### src/rtl/aes_pkg.sv
// Shared definitions for the AES-128 round-key buffer: state encoding,
// round count and widths.
package aes_pkg;

  localparam int AES_NR     = 10;
  localparam int RND_W      = 4;
  localparam int KEY_WORD_W = 32;

  localparam logic [1:0] ST_EMPTY = 2'd0;
  localparam logic [1:0] ST_LOAD  = 2'd1;
  localparam logic [1:0] ST_READY = 2'd2;
  localparam logic [1:0] ST_READ  = 2'd3;

  typedef enum logic [1:0] {
    S_EMPTY = ST_EMPTY,
    S_LOAD  = ST_LOAD,
    S_READY = ST_READY,
    S_READ  = ST_READ
  } rk_state_t;

endpackage

### src/rtl/aes_rk_store_if.sv
// Load and replay handshake bundle between key expansion, the round-key
// store and the round datapath.
interface aes_rk_store_if
  import aes_pkg::*;
#(
  parameter int DATA_WIDTH = KEY_WORD_W
) ();

  logic                    ld_valid;
  logic [DATA_WIDTH-1:0]   ld_word_0;
  logic [DATA_WIDTH-1:0]   ld_word_1;
  logic [DATA_WIDTH-1:0]   ld_word_2;
  logic [DATA_WIDTH-1:0]   ld_word_3;
  logic                    ld_ready;
  logic                    keys_ready;
  logic                    rd_start;
  logic                    rd_dir;
  logic                    rk_valid;
  logic                    rd_ready;
  logic [4*DATA_WIDTH-1:0] rk_data;
  logic [RND_W-1:0]        rk_round;
  logic                    rk_last;

  modport slave (
    input  ld_valid, ld_word_0, ld_word_1, ld_word_2, ld_word_3,
    input  rd_start, rd_dir, rd_ready,
    output ld_ready, keys_ready, rk_valid, rk_data, rk_round, rk_last
  );

  modport master (
    output ld_valid, ld_word_0, ld_word_1, ld_word_2, ld_word_3,
    output rd_start, rd_dir, rd_ready,
    input  ld_ready, keys_ready, rk_valid, rk_data, rk_round, rk_last
  );

endinterface

### src/rtl/aes_rk_store_bank.sv
// Round-key register file: one synchronous write port, one asynchronous
// read port. Contents are intentionally not reset.
module aes_rk_bank #(
  parameter int DEPTH = 11,
  parameter int WIDTH = 128,
  parameter int AW    = 4
) (
  input  logic             clk,
  input  logic             we,
  input  logic [AW-1:0]    waddr,
  input  logic [WIDTH-1:0] wdata,
  input  logic [AW-1:0]    raddr,
  output logic [WIDTH-1:0] rdata
);

  logic [WIDTH-1:0] mem [DEPTH];

  always_ff @(posedge clk) begin
    if (we && (int'(waddr) < DEPTH)) begin
      mem[waddr] <= wdata;
    end
  end

  assign rdata = (int'(raddr) < DEPTH) ? mem[raddr] : '0;

endmodule

### src/rtl/aes_rk_store.sv
// Round-key buffer: captures the 11 expanded round keys once, then replays
// them forward or reverse any number of times until flushed.
//
// state   | meaning
// S_EMPTY | no keys held, waiting for the first load beat
// S_LOAD  | loading keys 1..NUM_ROUNDS, wr_cnt is the next slot
// S_READY | all keys held, waiting for rd_start
// S_READ  | replaying, ptr is the key currently presented
module aes_rk_store
  import aes_pkg::*;
#(
  parameter int DATA_WIDTH = KEY_WORD_W,
  parameter int NUM_ROUNDS = AES_NR
) (
  input  logic           clk,
  input  logic           rst_n,
  input  logic           flush,
  aes_rk_store_if.slave  bus
);

  localparam int               KW      = 4 * DATA_WIDTH;
  localparam logic [RND_W-1:0] LAST    = RND_W'(NUM_ROUNDS);
  localparam logic [RND_W-1:0] LAST_M1 = RND_W'(NUM_ROUNDS - 1);
  localparam logic [RND_W-1:0] ONE     = RND_W'(1);

  rk_state_t        state;
  logic [RND_W-1:0] wr_cnt;
  logic [RND_W-1:0] ptr;
  logic             dir_rev;
  logic             ld_ready_q;
  logic             keys_ready_q;
  logic             rk_valid_q;
  logic             rk_last_q;

  logic             we;
  logic [KW-1:0]    wdata;
  logic [KW-1:0]    rdata;

  // A flush in the same cycle as a load beat must not disturb storage.
  assign we    = bus.ld_valid & ld_ready_q & ~flush;
  assign wdata = {bus.ld_word_0, bus.ld_word_1, bus.ld_word_2, bus.ld_word_3};

  aes_rk_bank #(
    .DEPTH (NUM_ROUNDS + 1),
    .WIDTH (KW),
    .AW    (RND_W)
  ) u_bank (
    .clk   (clk),
    .we    (we),
    .waddr (wr_cnt),
    .wdata (wdata),
    .raddr (ptr),
    .rdata (rdata)
  );

  always_ff @(posedge clk or negedge rst_n) begin
    if (!rst_n) begin
      state        <= S_EMPTY;
      wr_cnt       <= '0;
      ptr          <= '0;
      dir_rev      <= 1'b0;
      ld_ready_q   <= 1'b1;
      keys_ready_q <= 1'b0;
      rk_valid_q   <= 1'b0;
      rk_last_q    <= 1'b0;
    end else if (flush) begin
      state        <= S_EMPTY;
      wr_cnt       <= '0;
      ptr          <= '0;
      dir_rev      <= 1'b0;
      ld_ready_q   <= 1'b1;
      keys_ready_q <= 1'b0;
      rk_valid_q   <= 1'b0;
      rk_last_q    <= 1'b0;
    end else begin
      case (state)
        S_EMPTY: begin
          if (bus.ld_valid) begin
            wr_cnt <= ONE;
            state  <= S_LOAD;
          end
        end
        S_LOAD: begin
          if (bus.ld_valid) begin
            if (wr_cnt == LAST) begin
              wr_cnt       <= '0;
              ld_ready_q   <= 1'b0;
              keys_ready_q <= 1'b1;
              state        <= S_READY;
            end else begin
              wr_cnt <= wr_cnt + ONE;
            end
          end
        end
        S_READY: begin
          if (bus.rd_start) begin
            dir_rev    <= bus.rd_dir;
            ptr        <= bus.rd_dir ? LAST : '0;
            rk_valid_q <= 1'b1;
            rk_last_q  <= 1'b0;
            state      <= S_READ;
          end
        end
        S_READ: begin
          if (bus.rd_ready) begin
            if (rk_last_q) begin
              rk_valid_q <= 1'b0;
              rk_last_q  <= 1'b0;
              state      <= S_READY;
            end else if (dir_rev) begin
              ptr       <= ptr - ONE;
              rk_last_q <= (ptr == ONE);
            end else begin
              ptr       <= ptr + ONE;
              rk_last_q <= (ptr == LAST_M1);
            end
          end
        end
        default: state <= S_EMPTY;
      endcase
    end
  end

  assign bus.ld_ready   = ld_ready_q;
  assign bus.keys_ready = keys_ready_q;
  assign bus.rk_valid   = rk_valid_q;
  assign bus.rk_last    = rk_last_q;
  assign bus.rk_round   = rk_valid_q ? ptr : '0;
  assign bus.rk_data    = rk_valid_q ? rdata : '0;

endmodule

### src/flat_wrapper.sv
// flat-port wrapper written by rule: the top's interface ports become plain ports
module aes_rk_store_flat import aes_pkg::*;
#(
  parameter int DATA_WIDTH = KEY_WORD_W,
  parameter int NUM_ROUNDS = AES_NR
)
  (clk, rst_n, flush, bus_ld_valid, bus_ld_word_0, bus_ld_word_1, bus_ld_word_2, bus_ld_word_3, bus_rd_start, bus_rd_dir, bus_rd_ready, bus_ld_ready, bus_keys_ready, bus_rk_valid, bus_rk_data, bus_rk_round, bus_rk_last);
  aes_rk_store_if #(.DATA_WIDTH(DATA_WIDTH)) bus_i ();
  input  logic clk;
  input  logic rst_n;
  input  logic flush;
  input wire logic [$bits(bus_i.ld_valid)-1:0] bus_ld_valid;
  input wire logic [$bits(bus_i.ld_word_0)-1:0] bus_ld_word_0;
  input wire logic [$bits(bus_i.ld_word_1)-1:0] bus_ld_word_1;
  input wire logic [$bits(bus_i.ld_word_2)-1:0] bus_ld_word_2;
  input wire logic [$bits(bus_i.ld_word_3)-1:0] bus_ld_word_3;
  input wire logic [$bits(bus_i.rd_start)-1:0] bus_rd_start;
  input wire logic [$bits(bus_i.rd_dir)-1:0] bus_rd_dir;
  input wire logic [$bits(bus_i.rd_ready)-1:0] bus_rd_ready;
  output wire logic [$bits(bus_i.ld_ready)-1:0] bus_ld_ready;
  output wire logic [$bits(bus_i.keys_ready)-1:0] bus_keys_ready;
  output wire logic [$bits(bus_i.rk_valid)-1:0] bus_rk_valid;
  output wire logic [$bits(bus_i.rk_data)-1:0] bus_rk_data;
  output wire logic [$bits(bus_i.rk_round)-1:0] bus_rk_round;
  output wire logic [$bits(bus_i.rk_last)-1:0] bus_rk_last;
  assign bus_i.ld_valid = bus_ld_valid;
  assign bus_i.ld_word_0 = bus_ld_word_0;
  assign bus_i.ld_word_1 = bus_ld_word_1;
  assign bus_i.ld_word_2 = bus_ld_word_2;
  assign bus_i.ld_word_3 = bus_ld_word_3;
  assign bus_i.rd_start = bus_rd_start;
  assign bus_i.rd_dir = bus_rd_dir;
  assign bus_i.rd_ready = bus_rd_ready;
  assign bus_ld_ready = bus_i.ld_ready;
  assign bus_keys_ready = bus_i.keys_ready;
  assign bus_rk_valid = bus_i.rk_valid;
  assign bus_rk_data = bus_i.rk_data;
  assign bus_rk_round = bus_i.rk_round;
  assign bus_rk_last = bus_i.rk_last;
  aes_rk_store #(.DATA_WIDTH(DATA_WIDTH), .NUM_ROUNDS(NUM_ROUNDS)) u_core (.clk(clk), .rst_n(rst_n), .flush(flush), .bus(bus_i));
endmodule
### config.mk
export PLATFORM = ihp-sg13g2
export DESIGN_NAME = aes_rk_store_flat
export DESIGN_NICKNAME = d
export VERILOG_FILES = /design/src/rtl/aes_pkg.sv /design/src/rtl/aes_rk_store_if.sv /design/src/rtl/aes_rk_store_bank.sv /design/src/rtl/aes_rk_store.sv /design/src/flat_wrapper.sv
export SDC_FILE = /design/constraint.sdc
export NUM_CORES = 2
export LEC_CHECK = 0
export BUFFER_PORTS_ARGS = -buffer_cell sg13g2_buf_2
export CORE_MARGIN = 22
export CORE_UTILIZATION = 30
export CTS_CLUSTER_SIZE = 6
export DETAILED_ROUTE_END_ITERATION = 7
export PLACE_DENSITY = 0.44
export SYNTH_ARGS = -nofsm -noshare
export SYNTH_HDL_FRONTEND = slang
export SYNTH_SLANG_ARGS = --single-unit
### constraint.sdc
create_clock -name clk -period 2.1 [get_ports clk]
set_input_delay 0.105 -clock clk [delete_from_list [all_inputs] [get_ports clk]]
set_output_delay 0.105 -clock clk [all_outputs]
set_load 0.01 [all_outputs]
==> summary.md <==
| Metric | Value |
|---|---|
| Outcome | finished, violations left |
| Failing checks | fanout limit |
| Hold Vio Cnt, Final | 0 |
| Maximum vdd drop | ~16000 uV |
| Slew @ Worst Pin | about 0.50 ns |
| Critical path launch point | u_core.ptr[1] |
| CP Data Arrival Time | ~1.9 ns |
| Ranking of synthesized cells by area | dfrbpq_1 56%, mux2_1 25%, mux4_1 2.6% |
| Total CTS buffers | between 300 and 400 |
| Ratio of total power to cell area | roughly 480 mW/mm^2 |
| Clk Latency, worst-skew pair | between 0.4 and 0.5 ns |
| Final Power | approximately 0.08 W |
| Yosys warns | 1 |
| Row count | 170 |
| Root buffer cell | buf_16 |
| Hold_ws | ~0.23 ns |
| Buffers on Ports | 270 |
| Critical path cell sequence | buf_8 -> buf_16 -> buf_16 -> buf_16 -> buf_16 -> nor2b_1 -> a21oi_1 -> mux4_1 -> o21ai_1 -> buf_2 |
| Worst path max stage delay | about 0.30 ns |
| Overall routing resource usage | 0.07930 |
| Pleak | ~17000 nW |
| Synth unique cells | 35 |
| Tightest Hold Check Type | primary input to register |
| CP endpoint | bus_rk_data[49] |
| Capturing point of the worst reg2reg path | u_core.u_bank.mem[2][127] |
| Tap Cells | 0 |
| R2R Setup Slk | 0.32 ns |
| Startpoint class of the critical path | register |
| Cell repeated most along the worst path | buf_16 |
| Worst-case clock buffer depth | 4 |
| Detailed Route WL | ~300000 microns |
| H-Tree Depth | 6 |
| Critical path class | register to primary output |
| CTS tree | built |
| ANT nets after route | 0 |
| Worst reg2reg path startpoint | u_core.bus.ld_ready |
| P&R area growth vs syn | 31.16% |
| Sequential-to-total area share from yosys stat | 0.5551 |
| Top FF cell, synth | dfrbpq_1 |
| RSZ-0062 raised after global routing | yes |
| Dpl cell area | approximately 0.14 sq mm |
| Initial antenna violation count | 5 |
| Initial Utilization | 0.3023 |
| Setup Skew | ~0.014 ns |
| First-pass GRT wire length | ~420000 microns |
| Vias in the first global route | about 49000 |
| Via density | 5.615 |
| Core box area | between 0.4 and 0.5 sq mm |
| Synth top area share | 0.5551 |
| Vias after detailed routing | between 40000 and 50000 |
| Die Wd | ~690 microns |
| WP data required | around 2 ns |
| Max-slew violation count | 0 |
| Clk pin slew, worst setup/hold paths | roughly 0.030 ns |
| Die Y | 691.0 microns |
| Design Area, Final | 0.1647 sq mm |
| CTS Sinks | roughly 1400 |
| First-pass detailed-route iteration total | 4 |
| Die area | between 0.4 and 0.5 sq mm |
| DR iter-0 viols | between 1000 and 1500 |
| Synthesis-stage register bit count | 1423 |
| Syn Inst Count | roughly 5200 |
| Total gr overflow | 0 |
| Synthesized area per cell | between 20 and 25 sq um |
| HPWL after DPL | approximately 220000 microns |
| Layout fillers | around 25000 |
| R2R cell count | 6 |
| Final nets | between 7000 and 8000 |
| Slew HR | 0.8024 |
| Final min period | approximately 2 ns |
| Pin count of the biggest net entering global routing | 17 |
| Io pins | between 200 and 300 |
| CP max stage cell | o21ai_1 |
| Fin crit share | 0.9537 |
| Share of cells above drive strength 1 | 0.1762 |
| Final setup violation count | 0 |
| Placer Congestion | around 0.48 |
| Routed WL per cell | around 38 microns |
| Fmax | between 400 and 500 MHz |
| Final core utilization | 0.3964 |
| Critical path capture point type | primary output |
| Synth area leader | dfrbpq_1 |
| Max-Cap Viols | 0 |
| Mapped Area | 0.1256 sq mm |
| Max-fanout violation count | 1 |
| CP max FO | 8 |
| Drc violations | 0 |
==> cells by family (layout without fill, tap and decap cells) <==
kind of cell | after synthesis | count (layout) | share of synthesized area
muxes | 1786 | 1786 | 0.2716
DFF | 1423 | 1423 | 0.5551
and+or+nand+nor | 808 | 808 | 0.05581
buffers and inverters | 581 | 1814 | 0.07282
AOI/OAI and AO/OA | 568 | 568 | 0.04440
xor gates and xnor gates | 2 | 2 | 0.0002312
other | 1 | 1409 | 0.00005779
==> cell usage in the layout (no fill, tap or decap), types with 4 or more instances in the layout <==
master	n
mux4_1	85
nor2_2	19
buf_16	467
nand2_2	10
nand3_1	67
nand2b_1	183
nand2_1	180
a22oi_1	40
and2_1	7
a21o_2	20
and3_1	15
a21oi_2	51
a21oi_1	135
nor3_1	26
a21o_1	8
buf_1	412
nor2_1	70
nand2b_2	4
nor2b_2	55
dfrbpq_1	1418
buf_2	415
buf_4	81
a221oi_1	46
dfrbpq_2	5
inv_1	52
nand4_1	17
mux2_1	1699
tiehi	1408
or2_1	30
nor2b_1	91
o21ai_1	268
nor3_2	13
buf_8	223
dlygate4sd3_1	162
nand3b_1	6
==> state kept, by name, indices dropped and copies added, names as in the netlist <==
| name | cells |
|---|---|
| u_core.bus.rk_last | 1 |
| u_core.bus.rk_valid | 1 |
| u_core.wr_cnt | 4 |
| u_core.state | 2 |
| u_core.dir_rev | 1 |
| u_core.bus.keys_ready | 1 |
| u_core.bus.ld_ready | 1 |
| u_core.ptr | 4 |
| u_core.u_bank.mem | 1408 |
==> worst min path at each step <==
stage                                            to  slack [ns]             startpoint  depth (start not counted)
after global routing       u_core.u_bank.mem[9][18]     0.00001      bus_ld_word_3[18]                          3
after CTS                 u_core.u_bank.mem[9][114]      0.0005      bus_ld_word_0[18]                          3
final                     u_core.u_bank.mem[10][81]        0.23      bus_ld_word_1[17]                          3
after detailed placement      u_core.bus.keys_ready        0.28  u_core.bus.keys_ready                          2
after global placement        u_core.bus.keys_ready        0.28  u_core.bus.keys_ready                          2
after floorplan               u_core.bus.keys_ready        0.20                  rst_n                          0
==> where the power goes <==
group          total [W]  internal (W)  switching, W
Sequential        0.0400        0.0393      0.000653
Combinational    0.00483       0.00296       0.00187
Clock             0.0335        0.0233        0.0102
Total             0.0783        0.0656        0.0127
==> area by class of cell <==
cell class / count / area (sq um) / area share
Timing Repair Buffer: 1423 / 21730 / 0.1319
Multi-Input combinational cell: 3164 / 47450 / 0.2881
Tie cell: 1408 / 10220 / 0.06204
Antenna cell: 1 / 5.443 / 0.00003305
Clock inverter: 2 / 16.33 / 0.00009914
Inverter: 52 / 284.9 / 0.001729
Clock buffer: 337 / 15290 / 0.09280
Sequential cell: 1423 / 69720 / 0.4233
==> cell usage after synthesis, drive strengths merged, types with 32 or more instances <==
cell	count
a21oi	186
a221oi	46
a22oi	40
buf	529
dfrbpq	1423
inv	52
mux2	1701
mux4	85
nand2	190
nand2b	187
nand3	67
nor2	89
nor2b	146
nor3	39
o21ai	268
or2	32
==> critical path, delay by kind of cell (launching register included) <==
family	cells	cell delay, ns
muxes	1	0.18
and+or+nand+nor	1	0.05
AOI/OAI and AO/OA	2	0.34
DFF	1	0.24
buffers and inverters	6	0.61
==> repair_timing <==
item | in CTS | in global routing
hold buffers | 148 | 14
cloned | 0 | 0
endpoints found under the hold margin | 1430 | 33
setup endpoints to repair | 128 | 128
resized for setup | 559 | 424
setup buffers | 83 | 130
pin swaps | 140 | 183
==> layer usage <==
metal   part of all wire  track usage  up-vias  wire length, microns
Metal1                 -            -    23420                     -
Metal2              0.52       0.1800    20260                155100
Metal3              0.48       0.1403      173                143400
Metal4            0.0041   0.00007721        4                  1217
Metal5          0.000093            0        -                    28
==> through the flow <==
stage,worst slack (ns),TNS [ns],instances
6_report,0.09724,0,7810
3_3_place_gp,0.1871,0,7107
4_1_cts,-0.1168,-3.136,7673
2_1_floorplan,0.9477,0,6576
5_1_grt,-0.2306,-15.39,7809
3_5_place_dp,0.1432,0,7107
Note: power is estimated with default switching activity, not from simulation.
